<file path="src/rtl/imm_gen_pkg.sv">
// Shared types, opcode constants and the combinational immediate decoder for imm_gen_pipe.
// Build option: IMM_GEN_ZICSR_EN enables zimm extraction for CSR*I instructions.
package imm_gen_pkg;

  typedef enum logic [2:0] {
    IMM_NONE  = 3'd0,
    IMM_I     = 3'd1,
    IMM_S     = 3'd2,
    IMM_B     = 3'd3,
    IMM_U     = 3'd4,
    IMM_J     = 3'd5,
    IMM_SHAMT = 3'd6,
    IMM_CSRI  = 3'd7
  } imm_fmt_t;

  typedef struct packed {
    logic [63:0] imm;
    imm_fmt_t    fmt;
    logic        illegal;
  } imm_dec_t;

  localparam logic [6:0] OPC_LOAD      = 7'b0000011;
  localparam logic [6:0] OPC_FENCE     = 7'b0001111;
  localparam logic [6:0] OPC_OP_IMM    = 7'b0010011;
  localparam logic [6:0] OPC_AUIPC     = 7'b0010111;
  localparam logic [6:0] OPC_OP_IMM_32 = 7'b0011011;
  localparam logic [6:0] OPC_STORE     = 7'b0100011;
  localparam logic [6:0] OPC_OP        = 7'b0110011;
  localparam logic [6:0] OPC_LUI       = 7'b0110111;
  localparam logic [6:0] OPC_OP_32     = 7'b0111011;
  localparam logic [6:0] OPC_BRANCH    = 7'b1100011;
  localparam logic [6:0] OPC_JALR      = 7'b1100111;
  localparam logic [6:0] OPC_JAL       = 7'b1101111;
  localparam logic [6:0] OPC_SYSTEM    = 7'b1110011;

  // The immediate is always built 64 bits wide; callers keep the low XLEN bits.
  function automatic imm_dec_t imm_decode(input logic [31:0] inst, input logic rv64);
    imm_dec_t    d;
    logic [63:0] s;
    logic [2:0]  f3;
    logic        is_shift;
    s        = {64{inst[31]}};
    f3       = inst[14:12];
    is_shift = (f3 == 3'b001) || (f3 == 3'b101);
    d.imm     = '0;
    d.fmt     = IMM_NONE;
    d.illegal = 1'b0;
    if (inst[1:0] != 2'b11) begin
      d.illegal = 1'b1;
    end else begin
      case (inst[6:0])
        OPC_LOAD, OPC_JALR: begin
          d.imm = {s[63:12], inst[31:20]};
          d.fmt = IMM_I;
        end
        OPC_OP_IMM: begin
          if (is_shift) begin
            d.imm = rv64 ? {58'b0, inst[25:20]} : {59'b0, inst[24:20]};
            d.fmt = IMM_SHAMT;
          end else begin
            d.imm = {s[63:12], inst[31:20]};
            d.fmt = IMM_I;
          end
        end
        OPC_OP_IMM_32: begin
          if (!rv64) begin
            d.illegal = 1'b1;
          end else if (is_shift) begin
            d.imm = {59'b0, inst[24:20]};
            d.fmt = IMM_SHAMT;
          end else begin
            d.imm = {s[63:12], inst[31:20]};
            d.fmt = IMM_I;
          end
        end
        OPC_STORE: begin
          d.imm = {s[63:12], inst[31:25], inst[11:7]};
          d.fmt = IMM_S;
        end
        OPC_BRANCH: begin
          d.imm = {s[63:13], inst[31], inst[7], inst[30:25], inst[11:8], 1'b0};
          d.fmt = IMM_B;
        end
        OPC_LUI, OPC_AUIPC: begin
          d.imm = {s[63:32], inst[31:12], 12'b0};
          d.fmt = IMM_U;
        end
        OPC_JAL: begin
          d.imm = {s[63:21], inst[31], inst[19:12], inst[20], inst[30:21], 1'b0};
          d.fmt = IMM_J;
        end
        OPC_OP, OPC_FENCE: begin
          d.fmt = IMM_NONE;
        end
        OPC_OP_32: begin
          d.illegal = !rv64;
        end
        OPC_SYSTEM: begin
`ifdef IMM_GEN_ZICSR_EN
          if (f3[2]) begin
            d.imm = {59'b0, inst[19:15]};
            d.fmt = IMM_CSRI;
          end
`else
          d.fmt = IMM_NONE;
`endif
        end
        default: begin
          d.illegal = 1'b1;
        end
      endcase
    end
    return d;
  endfunction

endpackage

</file>
<file path="src/rtl/imm_gen_pipe_skid.sv">
// Two-entry skid buffer (EMPTY/ONE/TWO) with a registered in_ready and a resettable output register.
module imm_skid_buf #(
  parameter int W = 8
) (
  input  logic         clk,
  input  logic         rst,
  input  logic         in_valid,
  output logic         in_ready,
  input  logic [W-1:0] in_data,
  output logic         out_valid,
  input  logic         out_ready,
  output logic [W-1:0] out_data
);

  localparam logic [1:0] ST_EMPTY = 2'd0;
  localparam logic [1:0] ST_ONE   = 2'd1;
  localparam logic [1:0] ST_TWO   = 2'd2;

  logic [1:0]   state_p0;
  logic [1:0]   state_nxt;
  logic [W-1:0] skid_p0;
  logic         acc;
  logic         drn;
  logic         load_in;
  logic         load_skid;
  logic         fill_skid;

  assign acc       = in_valid & in_ready;
  assign drn       = out_valid & out_ready;
  assign out_valid = (state_p0 != ST_EMPTY);

  assign load_in   = acc && ((state_p0 == ST_EMPTY) || ((state_p0 == ST_ONE) && drn));
  assign load_skid = (state_p0 == ST_TWO) && drn;
  assign fill_skid = (state_p0 == ST_ONE) && acc && !drn;

  always_comb begin
    state_nxt = state_p0;
    case (state_p0)
      ST_EMPTY: if (acc) state_nxt = ST_ONE;
      ST_ONE: begin
        if (acc && !drn)      state_nxt = ST_TWO;
        else if (!acc && drn) state_nxt = ST_EMPTY;
      end
      ST_TWO:   if (drn) state_nxt = ST_ONE;
      default:  state_nxt = ST_EMPTY;
    endcase
  end

  always_ff @(posedge clk or posedge rst) begin
    if (rst) begin
      state_p0 <= ST_EMPTY;
      in_ready <= 1'b1;
    end else begin
      state_p0 <= state_nxt;
      in_ready <= (state_nxt != ST_TWO);
    end
  end

  // Output register is visible on the ports, so it clears on reset.
  always_ff @(posedge clk or posedge rst) begin
    if (rst)            out_data <= '0;
    else if (load_in)   out_data <= in_data;
    else if (load_skid) out_data <= skid_p0;
  end

  always_ff @(posedge clk) begin
    if (fill_skid) skid_p0 <= in_data;
  end

endmodule

</file>
<file path="src/rtl/imm_gen_pipe.sv">
// Pipelined RISC-V immediate generator: combinational decode feeding a two-entry skid buffer.
// Build option: IMM_GEN_ZICSR_EN (see imm_gen_pkg) adds CSR*I zimm decoding.
module imm_gen_pipe
  import imm_gen_pkg::*;
#(
  parameter int XLEN  = 32,
  parameter int TAG_W = 32
) (
  input  logic             clk,
  input  logic             rst,
  input  logic             in_valid,
  output logic             in_ready,
  input  logic [31:0]      in_inst,
  input  logic [TAG_W-1:0] in_tag,
  output logic             out_valid,
  input  logic             out_ready,
  output logic [XLEN-1:0]  out_imm,
  output imm_fmt_t         out_fmt,
  output logic             out_illegal,
  output logic [TAG_W-1:0] out_tag
);

  localparam int PW = XLEN + 3 + 1 + TAG_W;

  imm_dec_t       dec_p0;
  logic [PW-1:0]  pay_p0;
  logic [PW-1:0]  pay_p1;
  logic           imm_unused;

  // Stage 0: decode the incoming instruction
  assign dec_p0     = imm_decode(in_inst, XLEN == 64);
  assign pay_p0     = {dec_p0.imm[XLEN-1:0], dec_p0.fmt, dec_p0.illegal, in_tag};
  assign imm_unused = ^dec_p0.imm;

  imm_skid_buf #(.W(PW)) u_skid (
    .clk       (clk),
    .rst       (rst),
    .in_valid  (in_valid),
    .in_ready  (in_ready),
    .in_data   (pay_p0),
    .out_valid (out_valid),
    .out_ready (out_ready),
    .out_data  (pay_p1)
  );

  // Stage 1: unpack the registered result
  assign out_tag     = pay_p1[TAG_W-1:0];
  assign out_illegal = pay_p1[TAG_W];
  assign out_fmt     = imm_fmt_t'(pay_p1[TAG_W+3:TAG_W+1]);
  assign out_imm     = pay_p1[PW-1:TAG_W+4];

endmodule

</file>
<file path="config.mk">
export PLATFORM = asap7
export DESIGN_NAME = imm_gen_pipe
export DESIGN_NICKNAME = d
export VERILOG_FILES = /design/src/rtl/imm_gen_pkg.sv /design/src/rtl/imm_gen_pipe_skid.sv /design/src/rtl/imm_gen_pipe.sv
export SDC_FILE = /design/constraint.sdc
export NUM_CORES = 1
export LEC_CHECK = 0
export BUFFER_PORTS_ARGS = -buffer_cell BUFx2_ASAP7_75t_R
export CAP_MARGIN = 20
export CORE_ASPECT_RATIO = 0.9
export CORE_MARGIN = 2.5
export CORE_UTILIZATION = 45
export CORNER = WC
export CTS_CLUSTER_DIAMETER = 20
export DETAILED_ROUTE_END_ITERATION = 6
export PLACE_DENSITY = 0.78
export REMOVE_ABC_BUFFERS = 1
export SLEW_MARGIN = 40
export SYNTH_ARGS = -nofsm -noshare
export SYNTH_HDL_FRONTEND = slang
export SYNTH_SLANG_ARGS = --single-unit
</file>
<file path="constraint.sdc">
# times in ps, capacitances in fF
create_clock -name clk -period 500 [get_ports clk]
set_clock_uncertainty 20 [all_clocks]
set_input_delay 0 -clock clk [delete_from_list [all_inputs] [get_ports clk]]
set_output_delay 0 -clock clk [all_outputs]
set_load 1 [all_outputs]
</file>
# Yosys cells after proc, flatten, opt, wreduce, memory -nomap -nowiden
# Index checks and enable logic that the tools add are counted.
# totals
regBits	139
out_inout_bits	70
elab_cells	53
# classes
eq_ne	17
muxes	13
bitwise	2
n_reduce_logical	17
# op_table
cell	n
one-hot mux 32 bit (6 select lines)	1
2-to-1 mux 68 bit	2
2-to-1 mux 35 bit	2
== test 7 bit, second input constant	4
== test 7 x 6 -> 1 bit, second input constant	3
one-hot mux 3 bit (6 select lines)	1
== test 7 x 5 -> 1 bit, second input constant	2
OR reduction 11 bit	1
2-to-1 mux 2 bit	4
== test 7 x 2 -> 1 bit, second input constant	1
== test 7 x 4 -> 1 bit, second input constant	1
logical AND 1 bit	7
one-hot mux 2 bit (3 select lines)	1
!= test 2 bit, second input constant	2
nonzero test 2 bit	2
OR reduction 2 bit	2
== test 3 x 1 -> 1 bit, second input constant	1
== test 3 bit, second input constant	1
bitwise AND 1 bit	2
== test 2 x 1 -> 1 bit, second input constant	1
== test 2 bit, second input constant	1
zero test 1 bit	2
zero test 2 bit	1
logical OR 1 bit	2
2-to-1 mux 1 bit	2

# Longest topological paths before layout
# Gate-level depths: netlist (run 1).
# depth
depth_word	7
mapped_depth	7
ltp_nobuf	5

# Cells and area by module
# A second synthesis (run 1) with hierarchy kept.
# hier_totals
cells_unflattened	880
hier_area_um2	121.437
# modules_own_cells
mod	n_inst	cells_each	area_each_um2	seq_area_each_um2
imm_skid_buf	1	805	113.782	46.743
imm_gen_pipe	1	75	7.654	0.000

# Worst setup path before layout (run 1)
# Ideal clock, no wire load.
# synth_timing
path_type	reg2reg
startpoint	reg u_skid.state_p0[0]
endpoint	reg u_skid.out_data[47]
setup_ps	37.9
arrival_time_ps	399.5
required_time_ps	442.1
setup_slack_ps	42.5
stages_incl_launch_ff	8
period_less_slack_ps	457.5
path_cell_list	DFFASRHQNx1 -> NAND2x1 -> NOR2x1 -> BUFx3 -> BUFx3 -> AND2x2 -> AO21x1 -> AOI22x1
# synth_between
elab_chain_cells	6
# synth_rtl
item	line	rtl
start: declaration	imm_gen_pipe_skid.sv:19	logic [1:0] state_p0;
start signal: assignment	imm_gen_pipe_skid.sv:54	state_p0 <= state_nxt;
nonzero test 2 bit	imm_gen_pipe_skid.sv:30	assign out_valid = (state_p0 != ST_EMPTY);
bitwise AND 1 bit	imm_gen_pipe_skid.sv:29	assign drn = out_valid & out_ready;
logical AND 1 bit	imm_gen_pipe_skid.sv:32	assign load_in = acc && ((state_p0 == ST_EMPTY) || ((state_p0 == ST_ONE) && drn));
logical OR 1 bit	imm_gen_pipe_skid.sv:32	
logical AND 1 bit	imm_gen_pipe_skid.sv:32	
2-to-1 mux 68 bit / nonzero test 2 bit (equally long branches)	-	
end signal: assignment	imm_gen_pipe_skid.sv:62	else if (load_in) out_data <= in_data;
end signal: assignment	imm_gen_pipe_skid.sv:63	else if (load_skid) out_data <= skid_p0;
end: declaration	imm_gen_pipe_skid.sv:12	output logic [W-1:0] out_data
# Parallel ways exist; a longest one is shown, timed or not.
# A chain may end at the register's enable or synchronous reset.

# Worst setup path after layout (run 1)
# layout_timing
startpoint	reg u_skid.state_p0[0]
endpoint	reg u_skid.out_data[60]
# The elaborated chain is that of the path after synthesis.

==> summary.txt, run 1 <==
Yosys
  – Ys async rst share: roughly half
  – Yosys warnings: 1
  – Share of the synthesized area in the top cell type: around 28%
  – Syn Std Cell Area: just under 100 um^2
  – Area leader, netlist: DFFASRHQNx1
  – Count leader, synth: INVx1
  – Post-synth top cells: 121 x INVx1, 71 x DFFASRHQNx1, 68 x DFFHQNx1
  – Main synth FF type: DFFASRHQNx1
  – Yosys cell types: 32
  – Sequential fraction of the synthesis area: 48.7%
  – Area contributors post-synth: DFFASRHQNx1 28%, DFFHQNx1 21%, AO221x1 6.2%, AO21x1 5.7%, NAND2x1 5.6%
  – Cells after Synth: roughly 700
  – Post-Syn Area per Cell: around 0.14 um^2
  – Synth Register Bits: about 140

Finish
  – Fillers: around 950
  – Multi-input gate area: 39.7 um^2
  – Final nets: ~1,300
  – Fraction of layout cells with a size suffix above 1: 53.2%
  – Area occupied by registers: between 40 and 50 um^2
  – Area delta synth->final: 44.5%
  – Diode count: 0

Setup path
  – Arr. time, crit path: approximately 560 ps
  – Max stage delay cell, worst path: DFFASRHQNx1
  – RR Endpoint: u_skid.out_data[60]$_DFFE_PP0P_
  – Worst-path maximum fanout: 11
  – Crit path buf inv count: 3
  – Worst reg2reg path startpoint: u_skid.state_p0[0]$_DFF_PP0_
  – Number of cells on the critical path: 7
  – Critical path class: reg -> reg
  – Worst setup SP type: flop
  – R2r setup slk: 10 ps
  – CP required: ~570 ps
  – Crit path from: u_skid.state_p0[0]$_DFF_PP0_
  – Crit. End Element: flop
  – Worst-path cell chain: BUFx3 > NOR2x1 > OR4x1 > BUFx2 > OA22x2 > OA22x2 > BUFx2
  – R2R depth: 7
  – CP max stage delay: between 100 and 150 ps
  – Top delay family on crit path: buffers and inverters

Die
  – Rows: 50
  – Die Footprint: 385 um^2
  – Core Region: about 210 um^2
  – Starting Density: 46.4%
  – DIE HEIGHT: roughly 19 um
  – Ports: 138
  – Die width: between 20 and 25 um

Timing
  – Worst Tran Pin Value: 148 ps
  – Fin. Hold Viols: 0
  – Period utilisation layout: approximately 98%
  – F_max: between 2 and 2.5 GHz
  – Pins Over Slew Limit: 0
  – Slew headroom: 53.8%
  – Setup TNS: 0 ps
  – Fin Hold WS: between 5 and 6 ps
  – Min Tclk post-route: 490 ps
  – RSZ-0062 raised after global routing: false
  – Final Setup Violations: 0

Drt
  – Via Count: 8,733
  – Routed length per instance: just over 2 um
  – Via density: ~6.6
  – Remaining DRCs: 0
  – First-pass DRT Iterations: 4
  – Total Routed Length: between 2 and 3 mm
  – Antenna Nets Post-Route: 0
  – Initial DRC count: roughly 280

Placed design
  – I/O Buffers: between 100 and 150
  – Routability cong.: around 0.52
  – Post-DP HPWL: between 1.5 and 2 mm

Power and ir drop
  – Maximum vdd drop: about 4 mV
  – PwrDens: 9260 nW/um^2
  – LEAKAGE: ~1.6 uW

Clock network
  – Clock-pin slew on the worst setup and hold paths: between 20 and 25 ps
  – TritonCTS clock tree: built
  – CTS buffer count: 17
  – # clock sinks: 139
  – Htree depth: 4
  – Worst-Skew Late Latency: 123 ps
  – Root buffer cell: BUFx4
  – Clock tree buffer depth: 2

GRT
  – GR Overflow Total: 0
  – Global-route wire length before repair: a little under 4 mm
  – Vias in the first global route: around 7,500
  – Largest net degree at the start of global routing: 48
  – Total track usage: a little under 8%

Worst hold path
  – Hold crit path type: in -> reg
  – Hold endpoint: u_skid.out_data[47]$_DFFE_PP0P_
  – Startpoint of the worst hold path: in_inst[7]
  – Min-Delay Path Depth: 7

Run status
  – Status: complete, no violations

Run
  – Max cap viols: 0
## worst max-delay path by stage
stage | end | slack, ps
2_1_floorplan | u_skid.skid_p0[56]$_DFFE_PP_ | -356
3_3_place_gp | u_skid.out_data[33]$_DFFE_PP0P_ | 40
3_5_place_dp | u_skid.out_data[33]$_DFFE_PP0P_ | 35
4_1_cts | u_skid.out_data[46]$_DFFE_PP0P_ | 16
5_1_grt | u_skid.skid_p0[41]$_DFFE_PP_ | 1
6_report | u_skid.out_data[60]$_DFFE_PP0P_ | 10
## cell type report
cell class | instances | share of cell area, %
clock buffer | 21 | 3.07
clock inverter | 11 | 0.872
inverter | 121 | 3.85
multi-input combinational | 388 | 28.6
sequential | 139 | 33.7
tap | 100 | 2.10
tie | 71 | 2.24
timing repair buffer | 476 | 25.6
## cell families (layout without fill, tap and decap cells)
group                     count (synthesis)  count (layout)  share of synthesized area [%]
other                                     1              71                         0.0456
AOI/OAI and AO/OA                       193             193                           23.0
and+or+nand+nor                         194             194                           18.1
DFF                                     139             139                           48.7
xor gates and xnor gates                  1               1                          0.167
buffers and inverters                   176             629                           9.96
## what timing repair did
action                     CTS  global route
setup buffers                0             2
setup endpoints to repair    0            11
hold endpoints to repair   210            77
hold buffers               202           114
## worst min-delay path, stage by stage
cell     delay (ps)
BUFx2            23
BUFx2            26
BUFx2            27
AO32x1           35
BUFx2            30
NOR2x1           15
AOI22x1          14
## through the flow
stage	cells	instance area, um^2	utilization [%]	worst slack, ps	power [uW]
global placement	975	110	52.9	40.4	968
global route	1327	139	67.0	1.21	1330
detailed placement	975	110	53.0	35.4	975
finish	1327	139	67.0	10.5	1290
floorplan	719	94.8	-	-356	854
CTS	1209	130	62.7	15.8	1260
## placed cells by master (no fill, tap or decap), types with 19 or more instances in the layout
cell type | synthesis | final
OA21x2 | 32 | 32
AO21x1 | 63 | 63
AO221x1 | 41 | 41
INVx1 | 121 | 120
NAND2x1 | 62 | 62
AND3x1 | 37 | 37
DFFASRHQNx1 | 71 | 71
DFFHQNx1 | 68 | 68
TIEHIx1 | 1 | 71
AND2x2 | 48 | 48
OR2x2 | 19 | 19
OA211x2 | 29 | 29
BUFx2 | 43 | 460
## metal layers
metal	routed length (um)	track usage, %	share of wire [%]
M2	940	17.4	34
M7	0	0	0
M4	384	3.83	14
M3	1320	15.0	48
M5	83	2.36	3.0
M6	0	0	0
## registers in the layout, summed over array words and instances (netlist names)
name	cells
u_skid.out_data	68
u_skid.skid_p0	68
u_skid.in_ready	1
u_skid.state_p0	2
## power breakdown
| part | switching (uW) | internal, uW | total (uW) |
|---|---|---|---|
| Clock | 111 | 148 | 260 |
| Combinational | 232 | 301 | 534 |
| Sequential | 50.4 | 441 | 492 |
Note: power is estimated with default switching activity, not from simulation.
==> run 2: changes to the inputs <==
- ABC_AREA: default -> 1
- CORE_ASPECT_RATIO: 0.9 -> default
==> run 2 against run 1 <==
- sequential share of layout area decreased by 2.4 points
- worst setup slack better by 17 ps
- flip-flop and latch count unchanged
- critical path type unchanged
- largest cell class is now multi-input combinational cells
==> summary.txt, run 2 <==
Die
  – Starting Density: 46.3% (was 46.4%)
  – Rows: 55 (was 50)
  – Die Footprint: 408 um^2 (was 385 um^2)
  – DIE HEIGHT: 20.2 um (was 18.9 um)
  – Ports: 138 (unchanged)
  – Core Region: 225 um^2 (was 207 um^2)
  – Die width: 20.2 um (was 20.4 um)

Clock network
  – Post_cts resized: 0
  – Worst-Skew Late Latency: 124 ps (was 123 ps)
  – CTS buffer count: 17 (unchanged)
  – Clock tree buffer depth: 2 (unchanged)
  – Clock-pin slew on the worst setup and hold paths: 23 ps (was 24 ps)
  – TritonCTS clock tree: built (unchanged)
  – Root buffer cell: BUFx4 (unchanged)
  – # clock sinks: 139 (unchanged)
  – Htree depth: 4 (unchanged)

GRT
  – Global-route wire length before repair: 3.94 mm (was 3.92 mm)
  – Vias in the first global route: 7,646 (was 7,539)
  – Total track usage: 7.46% (was 7.87%)
  – Largest net degree at the start of global routing: 47 (was 48)
  – GR Overflow Total: 0 (unchanged)

Finish
  – Most common cell after layout, fill and taps aside: BUFx2 (unchanged)
  – Design Area, Final: 150 um^2 (was 139 um^2)
  – Most frequent cells in the layout: 496 x BUFx2, 121 x INVx1, 113 x NOR2x1 (was 460 x BUFx2, 120 x INVx1, 71 x DFFASRHQNx1, 71 x TIEHIx1, 68 x DFFHQNx1)
  – Area occupied by registers: 46.7 um^2 (unchanged)
  – Top Registers: u_skid.out_data: 68 flops, u_skid.skid_p0: 68 flops, u_skid.state_p0: 2 flops (unchanged)
  – Post-layout util: 66.6% (was 67.0%)
  – Final Non-Filler Cells: 1,427 (was 1,327)
  – Fraction of layout cells with a size suffix above 1: 45.2% (was 53.2%)
  – Area delta synth->final: 44.0% (was 44.5%)
  – Final nets: 1,372 (was 1,282)
  – Diode count: 0 (unchanged)
  – Fillers: 1,079 (was 949)
  – Multi-input gate area: 47.1 um^2 (was 39.7 um^2)

Timing
  – Worst Slack Setup Final: 27.1 ps (was 10.5 ps)
  – Period utilisation layout: 94.6% (was 97.9%)
  – Pins Over Slew Limit: 0 (unchanged)
  – Fin Hold WS: 5.05 ps (was 5.22 ps)
  – Fin. Hold Viols: 0 (unchanged)
  – Slew headroom: 42.8% (was 53.8%)
  – F_max: 2.11 GHz (was 2.04 GHz)
  – Worst Tran Pin Value: 183 ps (was 148 ps)
  – Min Tclk post-route: 473 ps (was 490 ps)
  – RSZ-0062 raised after global routing: false (unchanged)
  – Final Setup Violations: 0 (unchanged)

Placed design
  – Post-DP HPWL: 1.67 mm (was 1.63 mm)
  – Placed cells: 1,037 (was 975)
  – Placed cell area: 118 um^2 (was 110 um^2)
  – Routability cong.: 0.516 (was 0.523)
  – I/O Buffers: 137 (unchanged)
  – Post-place setup slack: 50.0 ps (was 35.4 ps)

Run status
  – Status: complete, no violations (unchanged)

Setup path
  – Worst-path maximum fanout: 27 (was 11)
  – Worst-path cell chain: NOR2x1 > INVx1 > AND2x6 > BUFx2 > AO21x1 > AOI21x1 > AOI21x1 > BUFx2 (was BUFx3 > NOR2x1 > OR4x1 > BUFx2 > OA22x2 > OA22x2 > BUFx2)
  – Worst setup SP type: flop (unchanged)
  – Crit. End Element: flop (unchanged)
  – Max stage delay cell, worst path: DFFASRHQNx1 (unchanged)
  – Crit path buf inv count: 3 (unchanged)
  – Critical path class: reg -> reg (unchanged)
  – CP max stage delay: 105 ps (was 111 ps)
  – Top delay family on crit path: buffers and inverters (unchanged)
  – CP required: 571 ps (about the same)
  – Arr. time, crit path: 544 ps (was 560 ps)

Drt
  – Via density: 6.17 (was 6.58)
  – M4 WL: 360 um (was 384 um)
  – M3 wire len: 1.37 mm (was 1.32 mm)
  – Total Routed Length: 2.75 mm (was 2.73 mm)
  – First-pass DRT Iterations: 4 (unchanged)
  – Initial DRC count: 258 (was 278)
  – M2 WL: 943 um (was 940 um)
  – Antenna Nets Post-Route: 0 (unchanged)
  – Remaining DRCs: 0 (unchanged)
  – Routed length per instance: 1.93 um (was 2.06 um)
  – Via Count: 8,811 (was 8,733)

Power and ir drop
  – Sequential share of power: 39.3% (was 38.2%)
  – Internal Pwr Total: 878 uW (was 890 uW)
  – Switching Fraction: 33.3% (was 30.6%)
  – Combinational power share: 41.2% (was 41.5%)
  – LEAKAGE: 1.65 uW (was 1.56 uW)
  – Clock network power share: 19.5% (was 20.2%)
  – PwrDens: 8810 nW/um^2 (was 9260 nW/um^2)
  – Maximum vdd drop: 3.59 mV (was 4.05 mV)
  – P_sw: 438 uW (was 394 uW)

Yosys
  – Main synth FF type: DFFASRHQNx1 (unchanged)
  – Ys async rst share: 51.1% (unchanged)
  – Synth Register Bits: 139 (unchanged)
  – Area leader, netlist: DFFASRHQNx1 (unchanged)
  – Post-synth top cells: 123 x INVx1, 113 x NOR2x1, 92 x AOI21x1 (was 121 x INVx1, 71 x DFFASRHQNx1, 68 x DFFHQNx1)
  – Count leader, synth: INVx1 (unchanged)
  – Yosys cell types: 30 (was 32)
  – Cells after Synth: 746 (was 704)
  – Syn Std Cell Area: 104 um^2 (was 96.0 um^2)
  – Yosys warnings: 1 (unchanged)
  – Post-Syn Area per Cell: 0.139 um^2 (was 0.136 um^2)
  – Sequential fraction of the synthesis area: 45.0% (was 48.7%)
  – Share of the synthesized area in the top cell type: 25.9% (was 28.0%)
  – Area contributors post-synth: DFFASRHQNx1 26%, DFFHQNx1 19%, AOI21x1 10%, NOR2x1 9.5%, AO21x1 6.3% (was DFFASRHQNx1 28%, DFFHQNx1 21%, AO221x1 6.2%, AO21x1 5.7%, NAND2x1 5.6%)

Worst hold path
  – Hold crit path type: in -> reg (unchanged)

Run
  – Max cap viols: 0 (unchanged)
==> run 2: worst paths after layout <==
path	startpoint	to	slack, ps	depth (start not counted)
setup / recovery	u_skid.state_p0[0]$_DFF_PP0_	u_skid.out_data[43]$_DFFE_PP0P_	27	8
hold / removal	in_tag[21]	u_skid.out_data[21]$_DFFE_PP0P_	5	6
setup reg to reg	u_skid.state_p0[0]$_DFF_PP0_	u_skid.out_data[43]$_DFFE_PP0P_	27	8
hold reg to reg	u_skid.skid_p0[61]$_DFFE_PP_	u_skid.out_data[61]$_DFFE_PP0P_	69	3
max in group asynchronous	rst	u_skid.in_ready$_DFF_PP1_	326	7
min in group asynchronous	rst	u_skid.out_data[38]$_DFFE_PP0P_	16	7
==> run 2: cell type report <==
cell class	count	area share [%]
Clock buffer	21	2.81
Clock inverter	11	0.809
Inverter	126	3.78
Multi-Input combinational cell	436	31.5
Sequential cell	139	31.2
Tap cell	110	2.14
Tie cell	71	2.08
Timing Repair Buffer	513	25.7
==> run 2: metrics by stage <==
stage | total power, uW | TNS [ps]
floorplan | 858 | -44324
global placement | 969 | 0
detailed placement | 977 | 0
CTS | 1300 | 0
global route | 1370 | 0
finish | 1320 | 0
==> run 2: repair_timing <==
action | in CTS | in global routing
hold buffers | 215 | 141
setup buffers | 0 | 0
hold endpoints to repair | 210 | 84
==> run 2: tightest hold or removal path, stage by stage <==
cell and delay [ps]:
BUFx2 23, BUFx2 26, BUFx2 26, BUFx2 26, BUFx2 28, AO221x1 41
==> run 2: power groups by stage <==
stage          clock network, uW  registers [uW]  logic, uW
3_5_place_dp                   0             523        453
2_1_floorplan                  0             519        339
4_1_cts                      258             516        525
6_report                     257             518        543
3_3_place_gp                   0             521        447
5_1_grt                      268             524        578
==> run 2: layer usage <==
| layer | vias up | track usage (%) | share of wire (%) |
|---|---|---|---|
| M1 | 3447 | - | - |
| M2 | 4680 | 16.0 | 34 |
| M3 | 596 | 14.8 | 50 |
| M4 | 86 | 3.71 | 13 |
| M5 | 2 | 1.90 | 3.1 |
| M6 | 0 | 0 | 0 |
| M7 | - | 0 | 0 |
==> run 2: kinds of logic (layout without fill, tap and decap cells) <==
group / after synthesis / after routing / share of synthesized area, %
DFF: 139 / 139 / 45.0
buffers and inverters: 170 / 671 / 9.65
and+or+nand+nor: 203 / 203 / 20.1
other: 1 / 71 / 0.0421
AOI/OAI and AO/OA: 233 / 233 / 25.2
==> run 3: changes to the inputs <==
- ABC_AREA: 1 -> default
- CORE_UTILIZATION: 45 -> 30
- PLACE_DENSITY: 0.78 -> 0.54
==> run 3 against run 2 <==
- flip-flop and latch count did not move
- register-to-register slack about the same
- final cell count is 3.7% lower
- utilization decreased by 21 points
- via count shrank 4.1%
- worst setup slack worse by 0.56 ps
- critical path depth shrank 2
- largest power group unchanged
- sequential power is 5.4% lower
- total power rose by 3.1%
- clock power up 25%
- count of clock-buffer cells in the layout up 5
- fmax decreased by 0.12%
==> summary.txt, run 3 (synthesized netlist as in run 1, its figures left out) <==
Die
  – DIE HEIGHT: 22.9 um (was 20.2 um)
  – Die Footprint: 524 um^2 (was 408 um^2)
  – Die width: 22.9 um (was 20.2 um)
  – Ports: 138 (unchanged)
  – Rows: 65 (was 55)
  – Starting Density: 30.7% (was 46.3%)
  – Core Region: 313 um^2 (was 225 um^2)

Drt
  – M2 WL: 1.11 mm (was 943 um)
  – DR top layer: M5
  – Remaining DRCs: 0 (unchanged)
  – Antenna Nets Post-Route: 0 (unchanged)
  – Via density: 6.15 (was 6.17)
  – Total Routed Length: 2.75 mm (about the same)
  – Routed length per instance: 2.00 um (was 1.93 um)
  – M3 wire len: 1.30 mm (was 1.37 mm)
  – First-pass DRT Iterations: 5 (was 4)
  – Initial DRC count: 196 (was 258)
  – Via Count: 8,452 (was 8,811)
  – M4 WL: 254 um (was 360 um)

Timing
  – F_max: 2.11 GHz (about the same)
  – RSZ-0062 raised after global routing: false (unchanged)
  – Pins Over Slew Limit: 0 (unchanged)
  – Final Setup Violations: 0 (unchanged)
  – Period utilisation layout: 94.7% (was 94.6%)
  – Fin. Hold Viols: 0 (unchanged)
  – Setup TNS: 0 ps (unchanged)
  – Min Tclk post-route: 473 ps (about the same)
  – Slew headroom: 49.7% (was 42.8%)
  – Worst Tran Pin Value: 161 ps (was 183 ps)
  – Worst Slack Setup Final: 26.5 ps (was 27.1 ps)

Placed design
  – Post-place setup slack: 31.4 ps (was 50.0 ps)
  – Placed cell area: 111 um^2 (was 118 um^2)
  – Routability cong.: 0.529 (was 0.516)
  – I/O Buffers: 137 (unchanged)
  – Post-DP HPWL: 1.78 mm (was 1.67 mm)

Finish
  – Fraction of layout cells with a size suffix above 1: 53.9% (was 45.2%)
  – Top Registers: u_skid.out_data: 68 flops, u_skid.skid_p0: 68 flops, u_skid.state_p0: 2 flops (unchanged)
  – Fillers: 1,662 (was 1,079)
  – Final nets: 1,299 (was 1,372)
  – Design Area, Final: 142 um^2 (was 150 um^2)
  – Most common cell after layout, fill and taps aside: BUFx2 (unchanged)
  – Most frequent cells in the layout: 482 x BUFx2, 120 x INVx1, 71 x DFFASRHQNx1, 71 x TIEHIx1, 68 x DFFHQNx1 (was 496 x BUFx2, 121 x INVx1, 113 x NOR2x1)
  – Diode count: 0 (unchanged)
  – Area delta synth->final: 48.2% (was 44.0%)

Clock network
  – Worst-Skew Late Latency: 125 ps (was 124 ps)
  – Post_cts resized: 0 (unchanged)
  – TritonCTS clock tree: built (unchanged)
  – CTS buffer count: 17 (unchanged)
  – Root buffer cell: BUFx4 (unchanged)
  – # clock sinks: 139 (unchanged)
  – Htree depth: 4 (unchanged)
  – Clock tree buffer depth: 2 (unchanged)
  – Clock-pin slew on the worst setup and hold paths: 24 ps (was 23 ps)
  – Post-CTS Setup Bufs: 0 (unchanged)

Power and ir drop
  – P_sw: 391 uW (was 438 uW)
  – Internal Pwr Total: 966 uW (was 878 uW)
  – LEAKAGE: 1.61 uW (was 1.65 uW)
  – Maximum vdd drop: 2.87 mV (was 3.59 mV)
  – PwrDens: 9550 nW/um^2 (was 8810 nW/um^2)
  – Switching Fraction: 28.8% (was 33.3%)
  – Clock network power share: 23.7% (was 19.5%)
  – Combinational power share: 40.2% (was 41.2%)
  – Sequential share of power: 36.1% (was 39.3%)

GRT
  – Vias in the first global route: 7,470 (was 7,646)
  – Total track usage: 6.11% (was 7.46%)
  – Global-route wire length before repair: 4.11 mm (was 3.94 mm)
  – Largest net degree at the start of global routing: 50 (was 47)
  – GR Overflow Total: 0 (unchanged)

Setup path
  – Worst-path cell chain: NOR2x1 > OR4x1 > BUFx2 > OA22x2 > OA22x2 > BUFx2 (was NOR2x1 > INVx1 > AND2x6 > BUFx2 > AO21x1 > AOI21x1 > AOI21x1 > BUFx2)
  – Max stage delay cell, worst path: DFFASRHQNx1 (unchanged)
  – Number of cells on the critical path: 6 (was 8)
  – CP required: 594 ps (was 571 ps)
  – Critical path class: reg -> reg (unchanged)
  – Crit. End Element: flop (unchanged)
  – CP max stage delay: 116 ps (was 105 ps)
  – R2R depth: 6 (was 8)
  – Arr. time, crit path: 568 ps (was 544 ps)
  – Worst-path maximum fanout: 11 (was 27)
  – Top delay family on crit path: compound AO/OA/AOI/OAI gates (was buffers and inverters)
  – Crit path buf inv count: 2 (was 3)
  – Worst setup SP type: flop (unchanged)

Worst hold path
  – Hold crit path type: in -> reg (unchanged)
  – Min-Delay Path Depth: 6 (unchanged)

Run status
  – Status: complete, no violations (unchanged)

Run
  – Max cap viols: 0 (unchanged)
## run 3: cell count changes in the layout (fill, tap and decap cells not counted), sizes merged, moves of 17 or more
cell / previous run / this run
NOR2: 131 / 7
AOI21: 92 / 2
AND2: 8 / 48
AND3: 5 / 37
OA21: 3 / 32
OA211: 0 / 29
OAI21: 23 / 1
OR2: 0 / 19
NAND2: 45 / 62
## run 3: area by class of cell
class / instances / area (um^2) / area share (%)
tie cells: 71 / 3.11 / 2.18
clock inverters: 6 / 0.802 / 0.563
flip-flops and latches: 139 / 46.7 / 32.8
inverters: 121 / 5.34 / 3.75
multi-input cells: 388 / 39.7 / 27.9
well taps: 130 / 3.79 / 2.66
repair buffers: 493 / 36.8 / 25.8
clock buffers: 26 / 6.11 / 4.29
## run 3: per-stage QoR
step	power [uW]	instances	hold WS, ps	util (%)
after floorplan	854	719	-25.1	-
after global placement	977	1007	10.4	35.4
after detailed placement	979	1007	11.2	35.4
after CTS	1350	1250	-103	42.5
after global routing	1420	1374	0.128	45.5
final	1360	1374	4.57	45.5
## run 3: timing repair
action                                 in CTS  in global routing
setup endpoints to repair                   0                  0
hold buffers                              211                122
endpoints found under the hold margin     210                147
## run 3: power by group through the flow
stage          registers (uW)  clock network (uW)  logic [uW]
2_1_floorplan             495                   0         359
3_3_place_gp              498                   0         479
3_5_place_dp              498                   0         482
4_1_cts                   490                 326         534
5_1_grt                   496                 335         583
6_report                  490                 322         546
## run 3: routing by layer
layer | up-vias | track usage (%)
M7 | - | 0
M3 | 425 | 11.8
M5 | 0 | 1.74
M1 | 3330 | -
M6 | 0 | 0
M2 | 4622 | 13.6
M4 | 75 | 2.61
## run 3: path summary, 6_finish.rpt
check,from,to,slack [ps]
max,u_skid.state_p0[0]$_DFF_PP0_,u_skid.out_data[59]$_DFFE_PP0P_,27
min,in_tag[18],u_skid.out_data[18]$_DFFE_PP0P_,5
max reg2reg,u_skid.state_p0[0]$_DFF_PP0_,u_skid.out_data[59]$_DFFE_PP0P_,27
min reg2reg,u_skid.skid_p0[47]$_DFFE_PP_,u_skid.skid_p0[47]$_DFFE_PP_,57
max in group asynchronous,rst,u_skid.out_data[47]$_DFFE_PP0P_,312
min in group asynchronous,rst,u_skid.out_data[26]$_DFFE_PP0P_,12
## run 3: worst register-to-register path: stages (launching register included)
cell         delay (ps)
DFFASRHQNx1         116
NOR2x1               39
OR4x1                75
BUFx2                60
OA22x2               78
OA22x2               49
BUFx2                29
